## src/rtl/result_word_packer_pkg.sv

```systemverilog
// Shared types and defaults for the result word packer.
// Latency: n/a (types and constants only).
// Backpressure: n/a.
// Contents: packer_state_e (FILL/HOLD), DEFAULT_WORD_W.
// Optional feature macro used by this block: RESULT_WORD_PACKER_PARITY_EN.
package result_pack_pkg;

  // FILL: shift register is accepting bits.
  // HOLD: a completed word sits in the shift register waiting for the
  //       output register to drain.
  typedef enum logic {
    FILL = 1'b0,
    HOLD = 1'b1
  } packer_state_e;

  localparam int DEFAULT_WORD_W = 8;

endpackage

```

## src/rtl/result_word_packer_if.sv

```systemverilog
// Bit-in / word-out bus of the result word packer.
// Latency: n/a (signal bundle only).
// Backpressure: in_ready gates the bit stream, out_ready gates word transfer.
// Ports: in_valid/in_bit/in_ready, clear, out_valid/out_ready/out_word/
//        out_ones, overflow, plus out_parity when RESULT_WORD_PACKER_PARITY_EN
//        is defined. slave = packer side, master = producer/consumer side.
interface result_word_packer_if
  import result_pack_pkg::*;
#(
  parameter int WORD_W = DEFAULT_WORD_W
);
  localparam int CNT_W = $clog2(WORD_W + 1);

  logic              in_valid;
  logic              in_bit;
  logic              in_ready;
  logic              clear;
  logic              out_valid;
  logic              out_ready;
  logic [WORD_W-1:0] out_word;
  logic [CNT_W-1:0]  out_ones;
  logic              overflow;
`ifdef RESULT_WORD_PACKER_PARITY_EN
  logic              out_parity;

  modport master (
    output in_valid, in_bit, clear, out_ready,
    input  in_ready, out_valid, out_word, out_ones, overflow, out_parity
  );
  modport slave (
    input  in_valid, in_bit, clear, out_ready,
    output in_ready, out_valid, out_word, out_ones, overflow, out_parity
  );
`else
  modport master (
    output in_valid, in_bit, clear, out_ready,
    input  in_ready, out_valid, out_word, out_ones, overflow
  );
  modport slave (
    input  in_valid, in_bit, clear, out_ready,
    output in_ready, out_valid, out_word, out_ones, overflow
  );
`endif

endinterface

```

## src/rtl/result_word_packer_popcount.sv

```systemverilog
// Counts the ones in a WORD_W-bit word.
// Latency: combinational.
// Backpressure: none.
// Ports: word (WORD_W in), ones (CNT_W out).
module result_popcount
  import result_pack_pkg::*;
#(
  parameter int WORD_W = DEFAULT_WORD_W,
  parameter int CNT_W  = $clog2(WORD_W + 1)
) (
  input  logic [WORD_W-1:0] word,
  output logic [CNT_W-1:0]  ones
);

  always_comb begin
    ones = '0;
    for (int i = 0; i < WORD_W; i++) begin
      ones = ones + CNT_W'(word[i]);
    end
  end

endmodule

```

## src/rtl/result_word_packer.sv

```systemverilog
// Packs the 1-bit result stream LSB-first into WORD_W-bit words with popcount.
// Latency: last bit accepted in cycle N -> out_valid in cycle N+1 (output free).
// Backpressure: one completed word parks in the shift reg (HOLD, in_ready=0);
//   bits offered while in_ready=0 are dropped and set sticky overflow.
// Ports: clk, rst_n (async active-low), bus (result_word_packer_if.slave).
// Optional: RESULT_WORD_PACKER_PARITY_EN adds out_parity = ^out_word.
module result_word_packer
  import result_pack_pkg::*;
#(
  parameter int WORD_W = DEFAULT_WORD_W
) (
  input logic                 clk,
  input logic                 rst_n,
  result_word_packer_if.slave bus
);

  localparam int CNT_W = $clog2(WORD_W + 1);
  localparam int IDX_W = $clog2(WORD_W);
  localparam logic [IDX_W-1:0] LAST_IDX = IDX_W'(WORD_W - 1);

  packer_state_e     state;
  logic [IDX_W-1:0]  count;
  logic [WORD_W-1:0] shift;
  logic [WORD_W-1:0] filled;
  logic [WORD_W-1:0] load_word;
  logic [CNT_W-1:0]  load_ones;
  logic [WORD_W-1:0] out_word;
  logic [CNT_W-1:0]  out_ones;
  logic              out_valid;
  logic              overflow;
  logic              in_ready;
  logic              accept;
  logic              xfer;
  logic              word_done;
  logic              load;

  assign in_ready  = (state == FILL);
  assign accept    = bus.in_valid && in_ready;
  assign xfer      = out_valid && bus.out_ready;
  assign word_done = accept && (count == LAST_IDX);

  // Shift register with the incoming bit merged in at its slot.
  always_comb begin
    filled        = shift;
    filled[count] = bus.in_bit;
  end

  // A held word takes precedence; in HOLD no new bit can be accepted anyway.
  assign load_word = (state == HOLD) ? shift : filled;

  // The output register is writable when empty or draining this cycle.
  assign load = (state == HOLD) ? xfer : (word_done && (!out_valid || bus.out_ready));

  result_popcount #(
    .WORD_W (WORD_W),
    .CNT_W  (CNT_W)
  ) u_popcount (
    .word (load_word),
    .ones (load_ones)
  );

`ifdef RESULT_WORD_PACKER_PARITY_EN
  logic out_parity;
  assign bus.out_parity = out_parity;
`endif

  always_ff @(posedge clk or negedge rst_n) begin
    if (!rst_n) begin
      state      <= FILL;
      count      <= '0;
      shift      <= '0;
      out_word   <= '0;
      out_ones   <= '0;
      out_valid  <= 1'b0;
      overflow   <= 1'b0;
`ifdef RESULT_WORD_PACKER_PARITY_EN
      out_parity <= 1'b0;
`endif
    end else if (bus.clear) begin
      state      <= FILL;
      count      <= '0;
      shift      <= '0;
      out_word   <= '0;
      out_ones   <= '0;
      out_valid  <= 1'b0;
      overflow   <= 1'b0;
`ifdef RESULT_WORD_PACKER_PARITY_EN
      out_parity <= 1'b0;
`endif
    end else begin
      if (bus.in_valid && !in_ready) begin
        overflow <= 1'b1;
      end

      // Transfer empties the output; a same-cycle load below overrides.
      if (xfer) begin
        out_valid <= 1'b0;
      end

      if (load) begin
        out_word   <= load_word;
        out_ones   <= load_ones;
        out_valid  <= 1'b1;
`ifdef RESULT_WORD_PACKER_PARITY_EN
        out_parity <= ^load_word;
`endif
      end

      case (state)
        FILL: begin
          if (accept) begin
            if (word_done) begin
              count <= '0;
              if (load) begin
                shift <= '0;
              end else begin
                shift <= filled;
                state <= HOLD;
              end
            end else begin
              shift <= filled;
              count <= count + 1'b1;
            end
          end
        end
        HOLD: begin
          if (xfer) begin
            shift <= '0;
            state <= FILL;
          end
        end
        default: state <= FILL;
      endcase
    end
  end

  assign bus.in_ready  = in_ready;
  assign bus.out_valid = out_valid;
  assign bus.out_word  = out_word;
  assign bus.out_ones  = out_ones;
  assign bus.overflow  = overflow;

endmodule

```

## src/flat_wrapper.sv

```systemverilog
// flat-port wrapper written by rule: the top's interface ports become plain ports
module result_word_packer_flat import result_pack_pkg::*;
#(
  parameter int WORD_W = DEFAULT_WORD_W
)
  (clk, rst_n, bus_in_valid, bus_in_bit, bus_clear, bus_out_ready, bus_in_ready, bus_out_valid, bus_out_word, bus_out_ones, bus_overflow);
  result_word_packer_if #(.WORD_W(WORD_W)) bus_i ();
  input logic clk;
  input logic rst_n;
  input wire logic [$bits(bus_i.in_valid)-1:0] bus_in_valid;
  input wire logic [$bits(bus_i.in_bit)-1:0] bus_in_bit;
  input wire logic [$bits(bus_i.clear)-1:0] bus_clear;
  input wire logic [$bits(bus_i.out_ready)-1:0] bus_out_ready;
  output wire logic [$bits(bus_i.in_ready)-1:0] bus_in_ready;
  output wire logic [$bits(bus_i.out_valid)-1:0] bus_out_valid;
  output wire logic [$bits(bus_i.out_word)-1:0] bus_out_word;
  output wire logic [$bits(bus_i.out_ones)-1:0] bus_out_ones;
  output wire logic [$bits(bus_i.overflow)-1:0] bus_overflow;
  assign bus_i.in_valid = bus_in_valid;
  assign bus_i.in_bit = bus_in_bit;
  assign bus_i.clear = bus_clear;
  assign bus_i.out_ready = bus_out_ready;
  assign bus_in_ready = bus_i.in_ready;
  assign bus_out_valid = bus_i.out_valid;
  assign bus_out_word = bus_i.out_word;
  assign bus_out_ones = bus_i.out_ones;
  assign bus_overflow = bus_i.overflow;
  result_word_packer #(.WORD_W(WORD_W)) u_core (.clk(clk), .rst_n(rst_n), .bus(bus_i));
endmodule
```

## config.mk

```make
export PLATFORM = asap7
export DESIGN_NAME = result_word_packer_flat
export DESIGN_NICKNAME = d
export VERILOG_FILES = /design/src/rtl/result_word_packer_pkg.sv /design/src/rtl/result_word_packer_if.sv /design/src/rtl/result_word_packer_popcount.sv /design/src/rtl/result_word_packer.sv /design/src/flat_wrapper.sv
export SDC_FILE = /design/constraint.sdc
export NUM_CORES = 1
export LEC_CHECK = 0
export ABC_AREA = 0
export BUFFER_PORTS_ARGS = -buffer_cell BUFx2_ASAP7_75t_R
export CORE_UTILIZATION = 35
export CORNER = TC
export CTS_BUF_LIST = BUFx8_ASAP7_75t_R
export CTS_CLUSTER_SIZE = 8
export DETAILED_ROUTE_END_ITERATION = 8
export GPL_TIMING_DRIVEN = 0
export MAX_ROUTING_LAYER = M5
export PLACE_DENSITY = 0.61
export SYNTH_ARGS = -nofsm -noshare
export SYNTH_HDL_FRONTEND = slang
export SYNTH_SLANG_ARGS = --single-unit
```

## constraint.sdc

```tcl
# times in ps, capacitances in fF
create_clock -name clk -period 675 [get_ports clk]
set_input_delay 33.75 -clock clk [delete_from_list [all_inputs] [get_ports clk]]
set_output_delay 33.75 -clock clk [all_outputs]
set_load 5 [all_outputs]
```

### After elaboration in Yosys (flattened, before gate mapping)

Index checks and enable logic that the tools add are counted.

* bits in registers: 26
* input port bits: 6
* output and inout port bits: 15
* logic and storage cells: 66

* add/sub/neg operators: 8
* $lt $le $gt $ge: 2
* eq/ne operators: 4
* mux-type cells: 30
* bitwise logic cells: 1
* reduce and logical (&&, ||, !) cells: 14

Operators with widths (number)
* 8-bit 2-to-1 mux: 8
* 4-bit by 1-bit adder with 4-bit output: 4
* 8-bit one-hot mux with 2 select lines: 1
* 1-bit 2-to-1 mux: 12
* 3-bit 2-to-1 mux: 4
* 8-bit bitwise mux: 1
* 4-bit 2-to-1 mux: 2
* 1-bit logical AND: 6
* 3-bit != test, second input constant: 2
* 2-bit nonzero test: 3
* 3-bit by 1-bit adder with 4-bit output: 1
* 3-bit by 4-bit < comparator with 1-bit output, second input constant: 1
* 2-bit AND reduction: 2
* 2-bit by 1-bit adder with 3-bit output: 1
* 3-bit by 1-bit adder with 3-bit output, second input constant: 1
* 1-bit demux with 3-bit select: 1
* 3-bit equality test, second input constant: 1
* 3-bit by 1-bit greater-or-equal comparator with 1-bit output, second input constant: 1
* 3-bit nonzero test: 1
* 1-bit by 1-bit adder with 2-bit output: 1
* 2-bit != test, second input constant: 1
* 1-bit one-hot mux with 2 select lines: 1
* 1-bit logical NOT: 1
* 1-bit logical OR: 1
* 1-bit inverter: 1

### Depth between registers and ports, before layout

Gate-level depths: netlist (run 1).

* depth after elaboration: 15
* depth in mapped cells: 14
* mapped depth without buffers: 13

### Modules after synthesis

A second synthesis (run 1) with hierarchy kept.

* cell total of the unflattened synthesis: 195
* area total of the unflattened synthesis: 25.398 um^2

By module, submodules not included
* result_word_packer: instances 1, cells each 177, area each 23.372 um^2, seq. area each 9.856 um^2
* result_popcount: instances 1, cells each 18, area each 2.027 um^2, seq. area each 0.000 um^2

### Worst setup path after synthesis (run 1)

OpenSTA, ideal clock, no wires.

* path kind: flip-flop to flip-flop
* from: register u_core.state
* to: register u_core.out_ones[2] (netlist: u_core.bus.out_ones[2])
* setup time: 8.6 ps
* data arrival time: 562.8 ps
* data required time: 666.4 ps
* setup slack: 103.6 ps
* cell stages (with the launch flop): 14
* path buffers: 1
* period minus slack after synthesis: 571.4 ps
* path through: DFFASRHQNx1 -> BUFx3 -> INVx1 -> AO21x1 -> OA21x2 -> FAx1 -> FAx1 -> INVx1 -> FAx1 -> INVx1 -> FAx1 -> OR2x2 -> OR4x1 -> AO32x2

* longest elaborated chain between the ends: 10
* elaborated cells between the ends (all ways): 16
* those cells by class: 7 x add/sub; 4 x mux; 1 x bitwise; 4 x reduce/logical

RTL lines
* start: declaration: line result_word_packer.sv:21 `packer_state_e state;`
* start signal: assignment: line result_word_packer.sv:69 `state <= FILL;`
* start signal: assignment: line result_word_packer.sv:80 `state <= FILL;`
* start signal: assignment: line result_word_packer.sv:118 `state <= HOLD;`
* 8-bit 2-to-1 mux: line result_word_packer.sv:49 `assign load_word = (state == HOLD) ? shift : filled;`
* 1-bit by 1-bit adder with 2-bit output: line result_word_packer_popcount.sv:18 `ones = ones + CNT_W'(word[i]);`
* 2-bit by 1-bit adder with 3-bit output: line result_word_packer_popcount.sv:18
* 3-bit by 1-bit adder with 4-bit output: line result_word_packer_popcount.sv:18
* 4-bit by 1-bit adder with 4-bit output (4 in a row): line result_word_packer_popcount.sv:18
* 4-bit 2-to-1 mux: line result_word_packer.sv:100 `if (load) begin`
* 4-bit 2-to-1 mux: line result_word_packer.sv:79 `end else if (bus.clear) begin`
* end signal: assignment: line result_word_packer.sv:102 `out_ones <= load_ones;`
* end: declaration: line result_word_packer.sv:28 `logic [CNT_W-1:0] out_ones;`

Several ways; a longest one is shown, not always the timed one. The select of a mux whose other input is x is not followed.
A chain may end at the register's enable or synchronous reset.

### Worst setup path in the final report (run 1)

* from: register u_core.count[2]
* to: register u_core.out_ones[2] (netlist: u_core.bus.out_ones[2])

* longest elaborated chain between the ends: 15
* elaborated cells between the ends (all ways): 21
* those cells by class: 7 x add/sub; 2 x order compare; 1 x eq/ne; 7 x mux; 4 x reduce/logical

RTL lines
* start: declaration: line result_word_packer.sv:22 `logic [IDX_W-1:0] count;`
* start signal: assignment: line result_word_packer.sv:122 `count <= count + 1'b1;`
* 3-bit by 4-bit < comparator with 1-bit output (implied by the code) or 3-bit by 1-bit greater-or-equal comparator with 1-bit output (tied branches): line result_word_packer.sv:45 `filled[count] = bus.in_bit;`
* 1-bit logical AND (implied by the code): line result_word_packer.sv:45
* 1-bit 2-to-1 mux (implied by the code): line result_word_packer.sv:45
* 1-bit demux with 3-bit select: line result_word_packer.sv:45
* 8-bit bitwise mux: line result_word_packer.sv:45
* 8-bit 2-to-1 mux: line result_word_packer.sv:49
* 1-bit by 1-bit adder with 2-bit output: line result_word_packer_popcount.sv:18
* 2-bit by 1-bit adder with 3-bit output: line result_word_packer_popcount.sv:18
* 3-bit by 1-bit adder with 4-bit output: line result_word_packer_popcount.sv:18
* 4-bit by 1-bit adder with 4-bit output (4 in a row): line result_word_packer_popcount.sv:18
* 4-bit 2-to-1 mux: line result_word_packer.sv:100
* 4-bit 2-to-1 mux: line result_word_packer.sv:79

Several ways; a longest one is shown, not always the timed one. The select of a mux whose other input is x is not followed.

==> results of run 1 <==
-- where the power goes --
group | total [mW] | switching (mW) | internal (mW)
sequential | 0.0272 | 0.000735 | 0.0264
combinational | 0.0187 | 0.0114 | 0.00721
clock | 0.0345 | 0.0143 | 0.0202
total | 0.0803 | 0.0265 | 0.0538
-- cells by family (layout without fill, tap and decap cells) --
| logic type | after synthesis | count (layout) | synth area share |
|---|---|---|---|
| AOI/OAI and AO/OA | 47 | 47 | 0.2438 |
| and+or+nand+nor | 47 | 47 | 0.1917 |
| buffers and inverters | 33 | 56 | 0.08381 |
| DFF | 26 | 26 | 0.4292 |
| adders and majority gates | 4 | 4 | 0.03556 |
| xor gates and xnor gates | 2 | 2 | 0.01397 |
| other | 1 | 26 | 0.001905 |
-- sequential cells by signal, summed over array words and instances, names as in the netlist --
name	cells
u_core.bus.out_ones	4
u_core.bus.out_valid	1
u_core.bus.out_word	8
u_core.bus.overflow	1
u_core.count	3
u_core.shift	8
u_core.state	1
-- cell type report --
cell class | instances | share of cell area
Buffer | 8 | 0.02776
Clock buffer | 4 | 0.02514
Inverter | 25 | 0.04138
Multi-Input combinational cell | 100 | 0.4002
Sequential cell | 26 | 0.3541
Tap cell | 58 | 0.06076
Tie cell | 26 | 0.04086
Timing Repair Buffer | 19 | 0.04976
-- how the worst min path moves through the flow --
stage	from	endpoint	slack (ps)	cells past startpoint
after floorplan	rst_n	u_core.bus.out_ones[0]$_DFFE_PN0P_	13	0
after global placement	u_core.bus.out_word[2]$_DFFE_PN0P_	u_core.bus.out_word[2]$_DFFE_PN0P_	57	1
after detailed placement	rst_n	u_core.bus.out_word[3]$_DFFE_PN0P_	57	1
after CTS	rst_n	u_core.bus.out_word[3]$_DFFE_PN0P_	5	1
after global routing	bus_out_ready	u_core.state$_DFF_PN0_	5	2
final	rst_n	u_core.bus.out_ones[3]$_DFFE_PN0P_	4	1
-- layer usage --
layer / wire (µm) / global-route usage
M7: 0 / -
M5: 6 / 0.01014
M2: 176 / 0.1245
M6: 0 / -
M3: 196 / 0.1033
M4: 31 / 0.01338
-- worst max-delay path: cells and delay by family, from the launching register on --
| family | cells | cell delay (ps) |
|---|---|---|
| fa+ha+maj | 4 | 217 |
| simple gates | 3 | 131 |
| buf+inv | 4 | 97 |
| compound gates | 3 | 90 |
| flops | 1 | 63 |
-- placed cells by master (no fill, tap or decap), types with 3 or more instances in the layout --
master       instances
AO21x1              13
OAI22x1             13
OAI21x1              7
INVx1               24
NOR2x1               7
OA21x2               4
BUFx2               22
NAND2x1              8
TIEHIx1             26
BUFx8                4
DFFASRHQNx1         26
AND3x1               3
FAx1                 4
BUFx3                3
AND2x2               3
AO22x1               5
OR2x2                8
OR3x1                8
==> results.md, run 1 <==
- Register area: 9.856 µm²
- DIE AREA: 102.0 µm²
- Total Power: 0.08030 mW
- RSZ-0062 raised after global routing: no
- Congestion Overflow GR: 0
- Row count: 29
- Post-layout instance area: 27.83 µm²
- Clock slew at reported path FFs: 19 ps
- Post-route setup slack: 70.12 ps
- Peak VDD IR: 0.8344 mV
- H-tree depth: 1
- Yosys warnings: 1
- Hold WS: 3.792 ps
- Die height: 10.10 µm
- TNS Setup: 0 ps
- Crit end category: register
- Critical path type: register to register
- Nets: 219
- Routability cong.: 0.5501
- Largest net degree at the start of global routing: 27
- Synth Register Bits: 26
- Area Growth Syn to Fin: 21.21%
- Final HPWL DP: 317.5 µm
- Initial Util: 0.3645
- Share of cells above drive strength 1: 0.2644
- Post-DRT Antenna Nets: 0
- CTS Hold Buffers Added: 0
- Top cell type's share of synthesized area: 0.4292
- Max stage delay on crit path: 72 ps
- Reg2reg start: u_core.count[2]$_DFFE_PN0P_
- Worst min path class: input pin to asynchronous set/reset pin
- Post-Syn Area: 22.96 µm²
- Post-DR vias/cell: 6.034
- Final period util: 0.8961
- Post-CTS setup buffers: 0
- Crit path time final: 604.9 ps
- Worst Skew: 2.722 ps
- Synth top area cells: DFFASRHQNx1 43%, OAI22x1 8.3%, AO21x1 5.0%
- Startpoint types: register
- Post-Layout Cell Count: 266
- Wire length per cell: 1.545 µm
- Drt pass-1 iters: 2
- Post-synth ARST share: 1.000
- Num ports: 21
- Start point of the critical path: u_core.count[2]$_DFFE_PN0P_
- N_diodes: 0
- Skew-Pair Late Insertion Delay: 47 ps
- TritonCTS clock tree: built
- Power Density: 2885 nW/µm²
- Multi-input gate area: 11.14 µm²
- CP Data Required Time: 717 ps
- Maximum net fanout on the critical path: 10
- Cell taking the most area after synthesis: DFFASRHQNx1
- # setup viols final: 0
- Core area: 63.00 µm²
- Reg2reg end: u_core.bus.out_ones[2]$_DFFE_PN0P_
- Mean Syn Cell Area: 0.1435 µm²
- Filler cells: 347
- Mapped Cells: 160
- Pleak: 20.16 nW
- CTS root buf: BUFx8
- R2R Setup Slk: 70 ps
- Max Freq: 1653 MHz
- Most used cell, CP: FAx1
- Max_cap viols: 0
- Total GRT Usage: 0.06743
- CTS sink cnt: 26
- Worst-margin pin slew: 118.0 ps
- Final Slew Violations: 0
- Place WS: 70.92 ps
- Crit-path cells: BUFx3 > INVx1 > OR4x2 > AO21x1 > OA21x2 > FAx1 > FAx1 > INVx1 > FAx1 > INVx1 > FAx1 > OR2x2 > OR4x1 > AO32x2
- Crit path to: u_core.bus.out_ones[2]$_DFFE_PN0P_
- Drc violations: 0
- Slew headroom: 0.6311
- Post-synthesis sequential area ratio: 0.4292
- Buffers on Ports: 19
- Number of global-route vias before repair: 1,504
- Slowest cell on the critical path: FAx1
- DRT iter0 DRCs: 44
- Final core occ: 0.4418
- Number of gates resized after CTS: 0
- Top-count cell post-synth: DFFASRHQNx1
- Vias post-DR: 1,605
- Arr. time, crit path: 647 ps
- First-pass GRT wire length: 690 µm
- Placed cell area: 27.13 µm²
- Synth Flop Type: DFFASRHQNx1
- Die X: 10.10 µm
- Placed cells: 262
- Clock buffer depth: 2
- DRT Wirelength: 411 µm
- Worst r2r path cells: 14
- Status: completed
- Final Hold Vio Count: 0
- Total CTS buffers: 3
- Netlist cell types: 33
- Commonest cells post-synth: 26 x DFFASRHQNx1, 24 x INVx1, 13 x AO21x1, 13 x OAI22x1
No activity file was read; power rests on OpenSTA's default activity.
==> inputs of run 2 (changes only) <==
--- a/config.mk
+++ b/config.mk
@@ -5,7 +5,7 @@
 export SDC_FILE = /design/constraint.sdc
 export NUM_CORES = 1
 export LEC_CHECK = 0
-export ABC_AREA = 0
+export ABC_AREA = 1
 export BUFFER_PORTS_ARGS = -buffer_cell BUFx2_ASAP7_75t_R
 export CORE_UTILIZATION = 35
 export CORNER = TC
==> run 2 against run 1 <==
Area after synthesis is 2.4% higher. Maximum frequency is 12% higher. Critical path depth unchanged. Register-to-register slack better by 67 ps. Hold slack better by 0.19 ps. Non-clock buffer count shrank 3. Cell area is 1.5% higher. Clock power shrank 17%. Die area rose by 1.9%. Synthesized cell count increased by 9.4%. Sequential power increased by 3%. Routed wire length down 5.6%.
==> results.md, run 2 <==
- Hold WS: 3.980 ps
- Final HPWL DP: 313.9 µm
- Wire length per cell: 1.376 µm
- # setup viols final: 0
- Most used cell, CP: FAx1
- Max_cap viols: 0
- Top cell type's share of synthesized area: 0.4194
- First-pass GRT wire length: 654 µm
- TritonCTS clock tree: built
- Yosys warnings: 1
- Post-Syn Area: 23.50 µm²
- Synth Flop Type: DFFASRHQNx1
- Slew headroom: 0.6396
- Num ports: 21
- Synth Register Bits: 26
- Initial Util: 0.3559
- Top-count cell post-synth: INVx1
- Post-route setup slack: 136.8 ps
- Pleak: 20.95 nW
- CTS sink cnt: 26
- Post-CTS setup buffers: 0
- Critical path type: register to register
- Row count: 30
- Drc violations: 0
- Total CTS buffers: 3
- Number of gates resized after CTS: 0
- Routed wl M4: 21 µm
- Commonest cells after routing, fill and taps aside: 39 x INVx1, 26 x DFFASRHQNx1, 26 x TIEHIx1
- Post-DR vias/cell: 5.450
- Skew-Pair Late Insertion Delay: 46 ps
- Biggest regs: u_core.bus.out_word (8), u_core.shift (8), u_core.bus.out_ones (4)
- Peak VDD IR: 0.8838 mV
- CTS Hold Buffers Added: 0
- DIE AREA: 103.9 µm²
- Mapped Cells: 175
- Startpoint types: register
- Vias post-DR: 1,537
- Netlist cell types: 27
- Worst r2r path cells: 14
- Share of cells above drive strength 1: 0.2658
- Cell taking the most area after synthesis: DFFASRHQNx1
- Worst-margin pin slew: 115.3 ps
- Nets: 234
- Place WS: 127.5 ps
- Die X: 10.19 µm
- Total GRT Usage: 0.06515
- CP Data Required Time: 704 ps
- Max stage delay on crit path: 82 ps
- Congestion Overflow GR: 0
- Drt pass-1 iters: 3
- TNS Setup: 0 ps
- Post-synthesis sequential area ratio: 0.4194
- Crit end category: register
- Arr. time, crit path: 567 ps
- M2 Wirelength: 159 µm
- Worst Skew: 1.683 ps
- DRT Wirelength: 388 µm
- Post-synth ARST share: 1.000
- Most common cell after layout, fill and taps aside: INVx1
- Slowest cell on the critical path: DFFASRHQNx1
- Clock slew at reported path FFs: 17 ps
- Mean Syn Cell Area: 0.1343 µm²
- Synth top area cells: DFFASRHQNx1 42%, OAI22x1 9.3%, INVx1 7.3%
- Final period util: 0.7974
- H-tree depth: 1
- Routability cong.: 0.5788
- Buffers on Ports: 19
- Crit-path cells: BUFx2 > OAI21x1 > AO21x1 > OA21x2 > FAx1 > FAx1 > INVx1 > FAx1 > INVx1 > FAx1 > INVx1 > NAND3x1 > AND2x2 > OAI21x1
- Post-DRT Antenna Nets: 0
- Final Slew Violations: 0
- Commonest cells post-synth: 39 x INVx1, 26 x DFFASRHQNx1, 15 x OAI22x1
- Clock buffer depth: 2
- Maximum net fanout on the critical path: 10
- RSZ-0062 raised after global routing: no
- M3 routed WL: 196 µm
- Die height: 10.19 µm
- CTS root buf: BUFx8
- Max Freq: 1858 MHz
- Worst min path class: input pin to asynchronous set/reset pin
- Area Growth Syn to Fin: 20.22%
- Status: completed
- Crit path time final: 538.2 ps
- Largest net degree at the start of global routing: 27
- Number of global-route vias before repair: 1,438
- DRT iter0 DRCs: 32
- Core area: 66.05 µm²
- Power Density: 2720 nW/µm²
- N_diodes: 0
- Filler cells: 375
- Final Hold Vio Count: 0
[run 2: changes by cell type after synthesis, sizes merged, moves of 4 or more]
cell | before | now
OR4 | 4 | 0
AND2 | 3 | 9
INV | 25 | 44
AO22 | 5 | 0
OAI21 | 7 | 12
OR2 | 9 | 4
[run 2: layer usage]
metal	up-vias	GRT usage	part of all wire
M1	616	-	-
M2	862	0.1108	0.41
M3	45	0.1031	0.51
M5	0	0.01637	0.028
M6	0	-	0
M4	14	0.01290	0.054
M7	-	-	0
[run 2: worst paths after layout]
path | from | end | slack, ps
worst max-delay path | u_core.state$_DFF_PN0_ | u_core.bus.out_ones[2]$_DFFE_PN0P_ | 137
worst min-delay path | rst_n | u_core.shift[5]$_DFFE_PN0P_ | 4
worst max register to register | u_core.state$_DFF_PN0_ | u_core.bus.out_ones[2]$_DFFE_PN0P_ | 137
worst min register to register | u_core.bus.out_word[3]$_DFFE_PN0P_ | u_core.bus.out_word[3]$_DFFE_PN0P_ | 55
max in group asynchronous | rst_n | u_core.bus.out_ones[1]$_DFFE_PN0P_ | 646
min in group clk | bus_clear | u_core.count[0]$_DFFE_PN0P_ | 20
[run 2: critical path, delay by kind of cell, from the launching register on]
family	cells	cell delay, ps
adder cells (fa/ha/maj)	4	196
buffers and inverters	4	106
flip-flops	1	82
AO/OA/AOI/OAI	4	84
AND/OR/NAND/NOR	2	49
[run 2: kinds of logic (layout without fill, tap and decap cells)]
family	count (synthesis)	count (layout)	synth area share
buffers and inverters	49	71	0.1079
AO/OA/AOI/OAI	48	48	0.2413
AND/OR/NAND/NOR	47	47	0.1948
flip-flops	26	26	0.4194
adder cells (fa/ha/maj)	4	4	0.03474
other	1	26	0.001861
[run 2: per-stage QoR]
step	power, mW	instance area [µm²]	utilization	std cells
global route	0.07959	28.26	0.4278	282
floorplan	0.04590	24.60	-	200
detailed placement	0.04887	27.73	0.4199	279
CTS	0.07749	28.26	0.4278	282
global placement	0.04869	27.73	0.4199	279
finish	0.07686	28.26	0.4278	282
[run 2: where the power goes]
part | internal (mW) | leakage, nW | switching [mW] | total [mW]
Sequential | 0.0270 | 3.72 | 0.000991 | 0.0280
Clock | 0.0153 | 0.716 | 0.0135 | 0.0288
Combinational | 0.00692 | 16.5 | 0.0132 | 0.0201
[run 2: final cells by class]
| class | count | area (µm²) | area share |
|---|---|---|---|
| Buffer | 5 | 0.4666 | 0.01651 |
| Clock buffer | 3 | 0.5249 | 0.01858 |
| Inverter | 44 | 2.070 | 0.07327 |
| Multi-Input combinational cell | 99 | 11.07 | 0.3916 |
| Sequential cell | 26 | 9.856 | 0.3488 |
| Tap cell | 60 | 1.750 | 0.06192 |
| Tie cell | 26 | 1.137 | 0.04025 |
| Timing Repair Buffer | 19 | 1.385 | 0.04902 |
==> inputs of run 3 (changes only) <==
==> constraint.sdc (replaced) <==
# times in ps, capacitances in fF
create_clock -name clk -period 554 [get_ports clk]
set_input_delay 27.7 -clock clk [delete_from_list [all_inputs] [get_ports clk]]
set_output_delay 27.7 -clock clk [all_outputs]
set_load 5 [all_outputs]
==> run 3 against run 2 <==
Critical path depth stayed put. Combinational power increased by 28%. Cell count up 1.8%. Critical path type unchanged. Critical endpoint unchanged. Largest cell class unchanged. Highest routed layer unchanged.
==> results.md, run 3 (synthesis gave the netlist of run 2 again) <==
- RSZ-0062 raised after global routing: no
- Final HPWL DP: 313.9 µm
- Skew-Pair Late Insertion Delay: 46 ps
- Routability cong.: 0.5788
- Commonest cells after routing, fill and taps aside: 37 x INVx1, 26 x DFFASRHQNx1, 26 x TIEHIx1
- Most common cell after layout, fill and taps aside: INVx1
- DRT iter0 DRCs: 34
- Die X: 10.19 µm
- Die height: 10.19 µm
- Total CTS buffers: 3
- M3 routed WL: 196 µm
- Max Freq: 1917 MHz
- Routed wl M4: 21 µm
- Area Growth Syn to Fin: 22.21%
- Crit path time final: 521.6 ps
- Post-route setup slack: 32.41 ps
- Initial Util: 0.3559
- Peak VDD IR: 1.082 mV
- Post-DR vias/cell: 5.425
- Max_cap viols: 0
- Slew headroom: 0.6412
- Worst-margin pin slew: 114.8 ps
- Buffers on Ports: 19
- Drc violations: 0
- Clock slew at reported path FFs: 17 ps
- Congestion Overflow GR: 0
- Place WS: 6.523 ps
- R2R Setup Slk: 32 ps
- Share of cells above drive strength 1: 0.2907
- Post-layout instance area: 28.72 µm²
- Placed cells: 279
- Arr. time, crit path: 551 ps
- First-pass GRT wire length: 654 µm
- Number of global-route vias before repair: 1,438
- Final Hold Vio Count: 0
- # setup viols final: 0
- M2 Wirelength: 159 µm
- Pleak: 21.79 nW
- Placed cell area: 27.73 µm²
- CTS root buf: BUFx8
- Critical path type: register to register
- Num ports: 21
- Final core occ: 0.4349
- Final period util: 0.9415
- Core area: 66.05 µm²
- TritonCTS clock tree: built
- Hold WS: 12.95 ps
- CTS sink cnt: 26
- Drt pass-1 iters: 3
- Startpoint types: register
- Total Power: 0.09487 mW
- Clock buffer depth: 2
- H-tree depth: 1
- Worst min path class: input pin to asynchronous set/reset pin
- Wire length per cell: 1.352 µm
- TNS Setup: 0 ps
- Filler cells: 378
- Maximum net fanout on the critical path: 6
- Biggest regs: u_core.bus.out_word (8), u_core.shift (8), u_core.bus.out_ones (4)
- Row count: 30
- Total GRT Usage: 0.06515
- DRT Wirelength: 388 µm
- Crit end category: register
- DIE AREA: 103.9 µm²
- Nets: 239
- N_diodes: 0
- Largest net degree at the start of global routing: 27
- Final Slew Violations: 0
- Worst Skew: 1.708 ps
- Post-DRT Antenna Nets: 0
- Status: completed
- CP Data Required Time: 583 ps
- Vias post-DR: 1,557
- Post-Layout Cell Count: 287
- Power Density: 3303 nW/µm²
run 3: path summary, 6_finish.rpt:
| check | startpoint | endpoint | cells after the start |
|---|---|---|---|
| max | u_core.count[1]$_DFFE_PN0P_ | u_core.bus.out_ones[2]$_DFFE_PN0P_ | 14 |
| min | rst_n | u_core.shift[5]$_DFFE_PN0P_ | 2 |
| max reg2reg | u_core.count[1]$_DFFE_PN0P_ | u_core.bus.out_ones[2]$_DFFE_PN0P_ | 14 |
| min reg2reg | u_core.bus.out_word[3]$_DFFE_PN0P_ | u_core.bus.out_word[3]$_DFFE_PN0P_ | 1 |
| max in group asynchronous | rst_n | u_core.bus.out_ones[1]$_DFFE_PN0P_ | 2 |
| min in group clk | bus_clear | u_core.count[0]$_DFFE_PN0P_ | 3 |
run 3: critical path, stage by stage (launching register included):
cell,delay [ps]
DFFASRHQNx1,81
AND3x1,39
OAI21x1,11
AO21x1,29
OA21x2,26
FAx1,75
FAx1,50
INVx1,21
FAx1,20
INVx1,17
FAx1,52
INVx1,21
NAND3x1,20
AND2x2,29
OAI21x1,12
run 3: cell type report:
| class | count | area, µm² | share of cell area |
|---|---|---|---|
| inverter | 44 | 2.100 | 0.07310 |
| timing repair buffer | 24 | 1.808 | 0.06294 |
| buffer | 5 | 0.4811 | 0.01675 |
| tie | 26 | 1.137 | 0.03959 |
| sequential | 26 | 9.856 | 0.3431 |
| multi-input combinational | 99 | 11.07 | 0.3853 |
| clock buffer | 3 | 0.5249 | 0.01827 |
| tap | 60 | 1.750 | 0.06091 |
run 3: report_power, final:
part | total (mW) | switching, mW | internal (mW)
clock network | 0.0350 | 0.0164 | 0.0186
registers | 0.0341 | 0.00120 | 0.0328
logic | 0.0258 | 0.0166 | 0.00920
run 3: per-layer routing:
layer	track usage	vias up	part of all wire
M1	-	626	-
M2	0.1108	874	0.41
M3	0.1031	43	0.51
M4	0.01290	14	0.054
M5	0.01637	0	0.028
M6	-	0	0
M7	-	-	0
run 3: repair_timing:
| item | CTS | global route |
|---|---|---|
| setup buffers | 0 | 4 |
| endpoints found under the setup margin | 0 | 3 |
| hold endpoints to repair | 8 | 0 |
| gates resized for setup | 0 | 3 |
| hold buffers | 1 | 0 |
